==> src/rtl/multiplier_seq_ll.sv <==
// Sequential shift-add multiply-accumulator: P = A*B + C, one result every BITS+1 cycles.
// Also rebuilds a dividend from {quotient, divisor, remainder} for divider self-check.
module multiplier_seq_ll #(
    parameter int BITS = 32
) (
    input  logic            Clk,
    input  logic            Rst_n,
    input  logic            Start,
    input  logic [BITS-1:0] A,
    input  logic [BITS-1:0] B,
    input  logic [BITS-1:0] C,
    input  logic            Zero_a,
    input  logic            Zero_b,
    input  logic            Sign_a,
    input  logic            Sign_b,
    output logic            Busy,
    output logic            Done,
    output logic [BITS-1:0] P_hi,
    output logic [BITS-1:0] P_lo,
    output logic            Turn,
    output logic            Zero_p
);

    // state | meaning
    // IDLE  | waiting for Start, last result held on outputs
    // RUN   | one shift-add step per cycle, BITS cycles total
    // DONE  | result valid for one cycle, Start accepted back-to-back
    typedef enum logic [1:0] {IDLE, RUN, DONE} state_t;

    localparam int CW = $clog2(BITS) + 1;

    state_t          state, state_nxt;
    logic [BITS-1:0] mcand;
    logic [BITS:0]   hi;
    logic [BITS-1:0] lo;
    logic [CW-1:0]   counter;
    logic            turn_q;
    logic            accept;
    logic            shortcut;
    logic            last;
    logic [BITS:0]   sum;

    always_comb begin
        accept    = 1'b0;
        shortcut  = Zero_a | Zero_b;
        last      = (counter == CW'(BITS - 1));
        sum       = hi + (lo[0] ? {1'b0, mcand} : '0);
        state_nxt = state;
        case (state)
            IDLE, DONE: begin
                if (Start) begin
                    accept    = 1'b1;
                    state_nxt = shortcut ? DONE : RUN;
                end else begin
                    state_nxt = IDLE;
                end
            end
            RUN: begin
                if (last) state_nxt = DONE;
            end
            default: state_nxt = IDLE;
        endcase
    end

    always_ff @(posedge Clk or negedge Rst_n) begin
        if (!Rst_n) begin
            state   <= IDLE;
            mcand   <= '0;
            hi      <= '0;
            lo      <= '0;
            counter <= '0;
            turn_q  <= 1'b0;
        end else begin
            state <= state_nxt;
            if (accept) begin
                mcand   <= A;
                turn_q  <= Sign_a ^ Sign_b;
                counter <= '0;
                // Zero operand: skip the loop, the result is just the addend
                if (shortcut) begin
                    hi <= '0;
                    lo <= C;
                end else begin
                    hi <= {1'b0, C};
                    lo <= B;
                end
            end else if (state == RUN) begin
                hi      <= {1'b0, sum[BITS:1]};
                lo      <= {sum[0], lo[BITS-1:1]};
                counter <= counter + CW'(1);
            end
        end
    end

    // hi[BITS] cannot be set once the loop finishes, so it is left off the result
    always_comb begin
        Busy   = (state == RUN);
        Done   = (state == DONE);
        P_hi   = hi[BITS-1:0];
        P_lo   = lo;
        Turn   = turn_q;
        Zero_p = ~|{hi[BITS-1:0], lo};
    end

endmodule

==> config.mk <==
export PLATFORM = ihp-sg13g2
export DESIGN_NAME = multiplier_seq_ll
export DESIGN_NICKNAME = d
export VERILOG_FILES = /design/src/rtl/multiplier_seq_ll.sv
export SDC_FILE = /design/constraint.sdc
export NUM_CORES = 1
export LEC_CHECK = 0
export BUFFER_PORTS_ARGS = -buffer_cell sg13g2_buf_2
export CAP_MARGIN = 30
export CORE_UTILIZATION = 52
export CTS_CLUSTER_SIZE = 7
export DETAILED_ROUTE_END_ITERATION = 8
export PLACE_DENSITY = 0.87
export SLEW_MARGIN = 20
export SYNTH_ARGS = -nofsm -noshare
export SYNTH_HDL_FRONTEND = slang
export SYNTH_SLANG_ARGS = --single-unit
==> constraint.sdc <==
create_clock -name Clk -period 2.1 [get_ports Clk]
set_input_delay 0.42 -clock Clk [delete_from_list [all_inputs] [get_ports Clk]]
set_output_delay 0.42 -clock Clk [all_outputs]
set_load 0.01 [all_outputs]
== Word level (Yosys, flattened, before mapping) ==
Index checks and enable logic that the tools add are counted.
Storage, ports and cells
  logic and storage cells: 34
  memory bits (writable): 0
  input port bits: 103
  output and inout bits: 68
  bits in read-only memories: 0
  latch bits: 0
  memories kept: 0
  bits in registers: 106
Cells by class
  shifts and indexed selects: 0
  reductions and logical operators: 5
  $mul: 0
  bitwise gates (word level): 2
  div/mod/pow operators: 0
  equality and inequality tests: 4
  $add $sub $neg: 2
  muxes and demuxes: 15
  $lt $le $gt $ge: 0
Operators with widths (count)
  $mux W32: 5
  $mux W33: 2
  $reduce_or A64 Y1: 1
  $add A33 B32 Y33: 1
  $mux W6: 2
  $add A6 B1 Y6 const B: 1
  $eq A6 B5 Y1 const B: 1
  $mux W2: 3
  $pmux W2 S2: 1
  $eq A2 B1 Y1 const B: 1
  $eq A2 B2 Y1 const B: 1
  $logic_not A2 Y1: 1
  $mux W1: 2
  $ne A2 B1 Y1 const B: 1
  $reduce_bool A2 Y1: 1
  $reduce_or A2 Y1: 1
  $logic_not A1 Y1: 1
  $or A1 B1 Y1: 1
  $xor A1 B1 Y1: 1

== Depth between registers and ports, before layout ==
Gate-level depths: netlist of the first run.
  depth in word-level cells: 4
  depth in mapped cells: 17
  depth with buffers taken out: 13

== Least setup slack after synthesis of the first run ==
OpenSTA, ideal clock, no wires.
  path type: reg2reg
  start: register hi[0]
  end: register hi[25]
  path buffers: 2
  clock period less this slack: 2.145 ns
  arrival time: 2.017 ns
  setup time: 0.128 ns
  setup slack: -0.045 ns
  data required time: 1.972 ns
  cell stages (with the launch flop): 16
  cell sequence: dfrbpq_1 > buf_8 > a21o_1 > a221oi_1 > o21ai_1 > and3_2 > a221oi_1 > buf_2 > nor2_2 > a221oi_1 > or2_1 > a21oi_1 > nor4_2 > mux2_2 > xor2_1 > o21ai_1
Between the ends
  cells in the longest elaborated chain, start to end: 3
RTL lines
  start: declaration: RTL line 34  | logic [BITS:0] hi;
  start signal: assignment: RTL line 84  | hi <= {1'b0, C};
  start signal: assignment: RTL line 88  | hi <= {1'b0, sum[BITS:1]};
  $add A33 B32 Y33: RTL line 47  | sum = hi + (lo[0] ? {1'b0, mcand} : '0);
  $mux W33: RTL line 87  | end else if (state == RUN) begin
  $mux W33: RTL line 75  | if (accept) begin
Every way passes these cells. The select of a mux whose other input is x is not followed.
A chain may end at the register's enable or synchronous reset.

== Worst setup path in the final report of the first run ==
  start: register lo[0] (netlist: P_lo[0])
  end: register hi[30]
Between the ends
  cells in the longest elaborated chain, start to end: 4
RTL lines
  start: declaration: RTL line 35  | logic [BITS-1:0] lo;
  start signal: assignment: RTL line 89  | lo <= {sum[0], lo[BITS-1:1]};
  $mux W32: RTL line 47
  $add A33 B32 Y33: RTL line 47
  $mux W33: RTL line 87
  $mux W33: RTL line 75
Every way passes these cells. The select of a mux whose other input is x is not followed.

==> results of run 1 <==
-- logic make-up (layout without fill, tap and decap cells) --
kind of cell / count (synthesis) / after routing
xor+xnor: 58 / 58
mux: 55 / 55
simple gates: 379 / 379
buf+inv: 138 / 487
compound gates: 301 / 301
flops: 105 / 105
-- timing repair --
item                                    CTS  global route
resized for setup                        25            27
setup buffers                            29            20
hold buffers                              0             0
pin swaps                                36            44
endpoints found under the setup margin   11            19
-- flip-flops by register name, summed over array words and instances (netlist names) --
| register | flops |
|---|---|
| P_lo | 32 |
| state | 2 |
| hi | 32 |
| counter | 6 |
| Turn | 1 |
| mcand | 32 |
-- cell usage after synthesis (17+ instances only) --
cell      number  share of area
or2_1         19          0.012
inv_1         28          0.011
a22oi_1       22          0.017
buf_1         82          0.042
nand3_1       18          0.011
xor2_1        19          0.019
nand2_1      100          0.051
buf_2         23          0.015
nor2_1        90          0.046
nor4_1        21          0.016
xnor2_1       39          0.040
mux2_1        54          0.069
nand2b_1      50          0.032
nor3_1        17          0.011
a21oi_1      100          0.064
and2_1        24          0.015
a221oi_1      24          0.024
dfrbpq_1     105           0.36
o21ai_1      139          0.088
-- worst max-delay path, stage by stage, from the launching register on --
cell and delay [ns]:
dfrbpq_2 0.21, buf_8 0.10, buf_8 0.07, nand2_2 0.07
xnor2_1 0.14, nor4_2 0.21, nand2_2 0.09, nor4_2 0.23
buf_1 0.14, buf_1 0.09, a21oi_2 0.09, buf_1 0.12
nand2_1 0.06, o21ai_1 0.07, o21ai_1 0.13, a221oi_1 0.12
a221oi_1 0.16, nand3b_1 0.11, a221oi_1 0.08
-- final timing paths --
| check | endpoint | slack, ns | depth (start not counted) |
|---|---|---|---|
| hold reg to reg | Turn | 0.28 | 2 |
| setup reg to reg | hi[30] | -0.33 | 18 |
| max in group asynchronous | hi[23] | 1.07 | 4 |
| setup / recovery | hi[30] | -0.33 | 18 |
| hold / removal | mcand[18] | 0.28 | 3 |
| min in group asynchronous | mcand[0] | 0.51 | 2 |
-- per-layer routing --
metal | wire [um] | GRT usage | up-vias | share of wire
Metal4 | 3902 | 0.007877 | 25 | 0.098
Metal2 | 18470 | 0.3012 | 4254 | 0.46
Metal3 | 17380 | 0.1992 | 638 | 0.44
Metal5 | 148 | 0 | - | 0.0037
Metal1 | - | - | 4359 | -
-- power by group through the flow --
stage | registers [mW] | logic, mW | clock network (mW)
finish | 4.03 | 4.20 | 1.75
global route | 4.09 | 4.53 | 1.84
CTS | 4.00 | 3.94 | 1.76
detailed placement | 4.00 | 3.73 | 0
global placement | 3.99 | 3.62 | 0
floorplan | 3.79 | 2.58 | 0
-- metrics by stage --
stage	TNS (ns)	hold slack, ns	instances
floorplan	-0.01879	0.2796	1036
global placement	-0.03934	0.2755	1316
detailed placement	-0.7466	0.2838	1316
CTS	-0.5750	0.2536	1369
global route	-4.327	0.2589	1385
finish	-2.645	0.2760	1385
-- final cells by class --
cell class	instances	area [um2]
Clock inverter	7	38.10
Clock buffer	17	749.3
Inverter	29	161.5
Multi-Input combinational cell	793	8228
Fill cell	1276	8903
Timing Repair Buffer	434	3600
Sequential cell	105	5158
==> flow_metrics.tcl, run 1 <==
set metrics [dict create \
    p_per_area_nw_per_um2 556.8 \
    start_util 0.5312 \
    ant_nets 0 \
    arrival_ns 2.60 \
    final_common_cell "buf_1" \
    drive_gt1_frac 0.1892 \
    syn_avg_cell_area_um2 13.76 \
    path_clk_slew_ns 0.03 \
    clkPwrFrac 0.176 \
    synth_warnings 1 \
    vias 9276 \
    worst_setup_path_end_kind "flop" \
    numCtsBuffers 17 \
    synthMuxAreaShare 0.07012 \
    synth_comb_area_leader "simple AND/OR/NAND/NOR gates" \
    violations "fanout limit, setup timing" \
    first_pass_iters 6 \
    sequentialPowerShare 0.404 \
    finalSetupViolCount 17 \
    synth_ff_type "dfrbpq_1" \
    setup_slack_ns -0.3322 \
    die_area_um2 40230 \
    tritoncts "done" \
    port_buffers 170 \
    min_period_ns 2.432 \
    total_power_mw 9.987 \
    root_buffer "buf_8" \
    p_sw_mw 3.502 \
    dpl.hpwl_um 30020 \
    cts_buffer_depth 2 \
    post-place-ws_ns -0.1695 \
    netlist_instances 1036 \
    drc 0 \
    synth_cell_type_count 33 \
    seq_area_frac_synth 0.3608 \
    grt_first_pass_wirelength_um 57360 \
    final-max-slew-violation-count 0 \
    viasPerCell 6.697 \
    synth-compound-area-share 0.2078 \
    hold_violations 0 \
    relSlewSlack 0.8715 \
    insertion_delay_ns 0.30 \
    wl_per_cell_um 28.81 \
    drt-initial-drc-count 889 \
    outcome "complete, but fails checks" \
    ys_ff_latch 105 \
    yosys.area_share.simple 0.2287 \
    ir_drop_v 0.01145 \
    synthToLayoutAreaGrowth_pct 25.80 \
    drv_fanout 1 \
    cts.sinks 105 \
    die_y_um 200.6 \
    worstHoldPathType "in -> reg" \
    rsz0062_at_grt "true" \
    fin_nets 1483 \
    diodes 0 \
    place_area_um2 16540 \
    timing.final.crit_share 1.158 \
    grt_max_degree 17 \
    die_x_um 200.6 \
    max_freq_mhz 411.2 \
    crit_fanout 4 \
    worstMarginPinSlew_ns 0.3222 \
    total_leakage_power_nw 685.7 \
    power_frac_comb 0.421 \
    syn_area_um2 14260 \
    critPathRequiredTime_ns 2.27 \
    core_area_um2 26840 \
    finish.instance_area_um2 17940 \
    maxCapViolations 0 \
    utilization 0.6683 \
    wl_um 39910 \
    antenna_found_initial 0 \
    crit_start "P_lo[0]" \
    synth_nets 1139 \
    gp_congestion 0.5941 \
    synth_xor_area_frac 0.05905 \
    critPathLaunchType "flop" \
    min_from "A[18]" \
    skew_ns 0.002476 \
    rows 43 \
    grt_usage 0.1243 \
    switching_share 0.3507 \
    crit_type "reg -> reg" \
    final_cell_mix "buf_1, buf_2, o21ai_1" \
    nWellTaps 0 \
    ioPinCount 171 \
    internal_power_mw 6.484 \
    h-tree-depth 4 \
    worstReg2RegStart "P_lo[0]" \
    grt_pass1_vias 8549 \
    overflow 0 \
]
No activity file was read; power rests on OpenSTA's default activity.
==> run 2, diff against run 1 <==
--- a/config.mk
+++ b/config.mk
@@ -5,7 +5,7 @@
 export SDC_FILE = /design/constraint.sdc
 export NUM_CORES = 1
 export LEC_CHECK = 0
-export BUFFER_PORTS_ARGS = -buffer_cell sg13g2_buf_2
+export BUFFER_PORTS_ARGS = -buffer_cell sg13g2_buf_1
 export CAP_MARGIN = 30
 export CORE_UTILIZATION = 52
 export CTS_CLUSTER_SIZE = 7
==> run 2 against run 1 <==
Critical path type unchanged. Setup slack better by 0.15 ns. The flow still finishes with violations (fanout limit, setup timing). Design area is 2.7% lower. Clock power hardly changed. Global-route usage is 0.088 points higher. Flip-flop and latch count stayed put. Maximum frequency is 6.6% higher. Largest cell class unchanged. Die area stayed put. Core utilization is 1.8 points lower.
==> flow_metrics.tcl, run 2 (same netlist as run 1, synthesis figures left out) <==
set metrics [dict create \
    synthToLayoutAreaGrowth_pct 22.44 \
    rows 43 \
    diodes 0 \
    rsz0062_at_grt "true" \
    port_buffers 170 \
    viasPerCell 6.580 \
    root_buffer "buf_8" \
    hold_depth 3 \
    crit_slowest_cell "nor4_2" \
    switching_share 0.3513 \
    arrival_ns 2.45 \
    hold_end "mcand[4]" \
    crit_fanout 5 \
    wl_um 38720 \
    place_area_um2 16240 \
    min_from "A[4]" \
    ir_drop_v 0.007212 \
    relSlewSlack 0.8802 \
    reg2reg_depth 15 \
    final-max-slew-violation-count 0 \
    post-place-ws_ns -0.2356 \
    grt_first_pass_wirelength_um 57500 \
    setup_slack_ns -0.1823 \
    drive_gt1_frac 0.06195 \
    critPathRequiredTime_ns 2.27 \
    worstMarginPinSlew_ns 0.3004 \
    drc 0 \
    outcome "complete, but fails checks" \
    wl_metal3_um 17110 \
    worst_hold_slack_ns 0.2734 \
    r2r_slack_ns -0.18 \
    fillers 1321 \
    utilization 0.6504 \
    numCtsBuffers 17 \
    internal_power_mw 6.328 \
    ant_nets 0 \
    p_per_area_nw_per_um2 558.9 \
    wl_per_cell_um 28.22 \
    path_buf_inv 2 \
    crit_family "simple AND/OR/NAND/NOR gates" \
    dpl.hpwl_um 29980 \
    wl_metal2_um 18010 \
    final_common_cell "buf_1" \
    finalSetupViolCount 12 \
    cts.sinks 105 \
    max_stage_delay_ns 0.25 \
    wl_metal4_um 3486 \
    final_cells 1372 \
    vias 9028 \
    grt_max_degree 17 \
    nWellTaps 0 \
    placed_cells 1319 \
    total_power_mw 9.756 \
    top_layer "Metal5" \
    cts_buffer_depth 2 \
    grt_pass1_vias 8476 \
    fin_nets 1470 \
    die_x_um 200.6 \
    core_area_um2 26840 \
    worst_r2r_endpoint "hi[30]" \
    hold_violations 0 \
    p_sw_mw 3.428 \
    clkPwrFrac 0.179 \
    critPathLaunchType "flop" \
    path_clk_slew_ns 0.03 \
    insertion_delay_ns 0.30 \
    total_leakage_power_nw 703.0 \
    ioPinCount 171 \
    sequentialPowerShare 0.413 \
    skew_ns 0.005005 \
    antenna_found_initial 0 \
    h-tree-depth 4 \
    finish.instance_area_um2 17460 \
    max_freq_mhz 438.2 \
    worstReg2RegStart "P_lo[0]" \
    timing.final.crit_share 1.087 \
    tritoncts "done" \
    die_area_um2 40230 \
    maxCapViolations 0 \
    power_frac_comb 0.408 \
    worst_setup_path_end_kind "flop" \
    worstHoldPathType "in -> reg" \
    violations "fanout limit, setup timing" \
    min_period_ns 2.282 \
    first_pass_iters 5 \
    drv_fanout 1 \
    grt_usage 0.1252 \
    path_cells "buf_8 > nand2_2 > xnor2_1 > nor4_2 > nand2_1 > nor4_2 > buf_2 > a21o_1 > a21oi_2 > a21oi_2 > a21o_1 > and3_2 > nand4_1 > nand3b_1 > a221oi_1" \
    final_cell_mix "buf_1, o21ai_1, dfrbpq_1" \
    overflow 0 \
    timing.setup.tns_ns -1.099 \
    start_util 0.5312 \
    crit_type "reg -> reg" \
    die_y_um 200.6 \
    gp_congestion 0.5965 \
    drt-initial-drc-count 845 \
]
-- run 2: cell count changes in the layout (fill, tap and decap cells not counted), moves of 4 or more --
cell | before | now
nor2_1 | 84 | 89
a21oi_2 | 15 | 11
buf_2 | 186 | 21
buf_1 | 240 | 397
nor2_2 | 7 | 2
a21oi_1 | 87 | 91
-- run 2: layout make-up --
cell class / instances / area (um2) / share of cell area
sequential: 105 / 5160 / 0.2956
clock inverter: 7 / 38.10 / 0.002183
inverter: 29 / 165.1 / 0.009458
multi-input combinational: 793 / 8201 / 0.4698
timing repair buffer: 421 / 3143 / 0.1800
clock buffer: 17 / 749.3 / 0.04293
-- run 2: how the worst max path moves through the flow --
| stage | slack [ns] | cells after the start | end | from |
|---|---|---|---|---|
| 3_3_place_gp | -0.05 | 15 | hi[29] | P_lo[0] |
| 5_1_grt | -0.32 | 15 | hi[30] | P_lo[0] |
| 2_1_floorplan | -0.02 | 15 | hi[25] | hi[0] |
| 3_5_place_dp | -0.24 | 15 | hi[30] | P_lo[0] |
| 6_report | -0.18 | 15 | hi[30] | P_lo[0] |
| 4_1_cts | -0.07 | 13 | hi[30] | hi[10] |
-- run 2: metal layers --
metal / GRT usage / vias up
Metal1: - / 4329
Metal2: 0.3121 / 4088
Metal3: 0.1944 / 595
Metal4: 0.007100 / 16
Metal5: 0 / -
-- run 2: power groups by stage --
stage | Clock (mW) | Combinational, mW | Sequential (mW)
floorplan | 0 | 2.58 | 3.79
global placement | 0 | 3.52 | 3.99
detailed placement | 0 | 3.63 | 4.01
CTS | 1.76 | 3.80 | 4.00
global route | 1.84 | 4.32 | 4.09
finish | 1.74 | 3.98 | 4.03
-- run 2: what timing repair did --
item / 4_1_cts / 5_1_grt
gates cloned: 0 / 0
setup endpoints to repair: 13 / 19
setup buffers: 16 / 18
hold buffers: 0 / 0
resized for setup: 35 / 14
pin swaps: 21 / 33
-- run 2: tightest hold or removal path, stage by stage --
cell,delay (ns)
buf_1,0.05
nand2_1,0.03
o21ai_1,0.04
==> run 3, diff against run 2 <==
--- a/config.mk
+++ b/config.mk
@@ -7,10 +7,12 @@
 export LEC_CHECK = 0
 export BUFFER_PORTS_ARGS = -buffer_cell sg13g2_buf_1
 export CAP_MARGIN = 30
-export CORE_UTILIZATION = 52
+export CELL_PAD_IN_SITES_DETAIL_PLACEMENT = 1
+export CELL_PAD_IN_SITES_GLOBAL_PLACEMENT = 1
+export CORE_UTILIZATION = 44
 export CTS_CLUSTER_SIZE = 7
 export DETAILED_ROUTE_END_ITERATION = 8
-export PLACE_DENSITY = 0.87
+export PLACE_DENSITY = 0.91
 export SLEW_MARGIN = 20
 export SYNTH_ARGS = -nofsm -noshare
 export SYNTH_HDL_FRONTEND = slang
==> constraint.sdc (replaced) <==
create_clock -name Clk -period 2.2 [get_ports Clk]
set_input_delay 0.44 -clock Clk [delete_from_list [all_inputs] [get_ports Clk]]
set_output_delay 0.44 -clock Clk [all_outputs]
set_load 0.01 [all_outputs]
==> run 3 against run 2 <==
Largest cell class unchanged. Setup slack got worse by 0.18 ns. Core utilization is 10 points lower. The flow still finishes with violations (fanout limit, setup timing). Critical path type unchanged. Count of clock-buffer cells in the layout unchanged. Wire length increased by 35%. Hold slack gained 0.020 ns. Final cell count down 2.5%.
==> flow_metrics.tcl, run 3 (same netlist as run 1, synthesis figures left out) <==
set metrics [dict create \
    rows 47 \
    crit_type "reg -> reg" \
    relSlewSlack 0.8417 \
    overflow 0 \
    root_buffer "buf_8" \
    vias 9878 \
    ant_nets 0 \
    grt_max_degree 17 \
    worst_r2r_endpoint "hi[31]" \
    insertion_delay_ns 0.31 \
    first_pass_iters 5 \
    violations "fanout limit, setup timing" \
    worstMarginPinSlew_ns 0.3969 \
    setup_slack_ns -0.3631 \
    drc 0 \
    antenna_found_initial 0 \
    p_per_area_nw_per_um2 568.1 \
    h-tree-depth 4 \
    core_area_um2 31890 \
    arrival_ns 2.73 \
    crit_start "hi[0]" \
    wl_per_cell_um 38.96 \
    total_power_mw 9.914 \
    cts_hold_buf 0 \
    ir_drop_v 0.007893 \
    drt-initial-drc-count 1144 \
    switching_share 0.3865 \
    maxCapViolations 0 \
    sequentialPowerShare 0.397 \
    wl_um 52140 \
    outcome "complete, but fails checks" \
    die_y_um 215.0 \
    timing.final.crit_share 1.165 \
    fin_nets 1436 \
    diodes 0 \
    final_cell_mix "buf_1, o21ai_1, nand2_1" \
    total_leakage_power_nw 838.8 \
    die_area_um2 46230 \
    tritoncts "done" \
    grt_first_pass_wirelength_um 69700 \
    cts.sinks 105 \
    r2r_slack_ns -0.36 \
    nWellTaps 0 \
    power_frac_comb 0.429 \
    drive_gt1_frac 0.08894 \
    p_sw_mw 3.832 \
    grt_pass1_vias 9214 \
    critPathRequiredTime_ns 2.37 \
    skew_ns 0.005951 \
    synthToLayoutAreaGrowth_pct 22.40 \
    path_clk_slew_ns 0.03 \
    min_period_ns 2.563 \
    cts_buffer_depth 2 \
    final-max-slew-violation-count 0 \
    finalSetupViolCount 18 \
    grt_usage 0.1339 \
    worst_setup_path_end_kind "flop" \
    gp_congestion 0.5820 \
    internal_power_mw 6.081 \
    clkPwrFrac 0.174 \
    critPathLaunchType "flop" \
    path_cells "buf_1 > and3_1 > a221oi_1 > o21ai_1 > buf_1 > nand3_1 > buf_2 > nand2_2 > a221oi_1 > or3_1 > a21oi_2 > nor2b_2 > a221oi_1 > a21oi_2 > buf_1 > nand2_1 > nand4_1" \
    ioPinCount 171 \
    die_x_um 215.0 \
    finish.instance_area_um2 17450 \
    drv_fanout 1 \
    timing.setup.tns_ns -3.432 \
    viasPerCell 7.383 \
    start_util 0.4470 \
    place_area_um2 15950 \
    crit_slowest_cell "a221oi_1" \
    crit_fanout 4 \
    hold_violations 0 \
    max_stage_delay_ns 0.25 \
    worstReg2RegStart "hi[0]" \
    final_common_cell "buf_1" \
    numCtsBuffers 17 \
    max_freq_mhz 390.2 \
    dpl.hpwl_um 33510 \
    port_buffers 170 \
    worstHoldPathType "reg -> reg" \
    reg2reg_depth 17 \
    rsz0062_at_grt "true" \
    crit_end "hi[31]" \
]
## run 3: critical path: cells and delay by family (launching register included)
family / cells / cell delay, ns
AO/OA/AOI/OAI: 6 / 1.06
flip-flops: 1 / 0.19
buffers and inverters: 4 / 0.40
AND/OR/NAND/NOR: 7 / 0.77
## run 3: area by class of cell
class | instances | area, um2
fill | 2321 | 14440
multi-input combinational | 793 | 8310
clock buffer | 17 | 749.3
timing repair buffer | 387 | 3025
sequential | 105 | 5162
clock inverter | 7 | 38.10
inverter | 29 | 166.9
## run 3: how the worst min path moves through the flow
stage | endpoint | slack [ns] | start | cells past startpoint
final | Turn | 0.29 | Turn | 2
after global routing | mcand[16] | 0.27 | A[16] | 3
after CTS | mcand[16] | 0.28 | A[16] | 3
after detailed placement | Turn | 0.28 | Turn | 2
after global placement | Turn | 0.27 | Turn | 2
after floorplan | state[1] | 0.28 | counter[5] | 1
## run 3: per-stage QoR
| step | utilization | cells | setup slack, ns | hold WS, ns |
|---|---|---|---|---|
| final | 0.5472 | 1338 | -0.3631 | 0.2931 |
| after global routing | 0.5472 | 1338 | -0.4049 | 0.2718 |
| after CTS | 0.5356 | 1319 | -0.02590 | 0.2802 |
| after detailed placement | 0.5000 | 1275 | -0.1347 | 0.2850 |
| after global placement | 0.5000 | 1275 | 0.01205 | 0.2722 |
| after floorplan | - | 1036 | 0.05508 | 0.2796 |
## run 3: layer usage
layer / global-route usage / wire [um] / vias to the layer above
Metal1: - / - / 4266
Metal2: 0.3368 / 24300 / 4795
Metal3: 0.1994 / 21360 / 797
Metal4: 0.01499 / 6283 / 20
Metal5: 0 / 195 / -
## run 3: repair_timing
item	in CTS	in global routing
resized for setup	44	48
setup buffers	21	25
gates cloned	0	0
endpoints found under the setup margin	11	19
pin swaps	36	60
## run 3: power groups by stage
stage                     logic (mW)  clock network, mW  registers (mW)
after floorplan                 2.46                  0            3.62
after global placement          3.33                  0            3.83
after detailed placement        3.48                  0            3.86
after CTS                       3.75               1.70            3.87
after global routing            4.51               1.80            3.98
final                           4.25               1.72            3.94
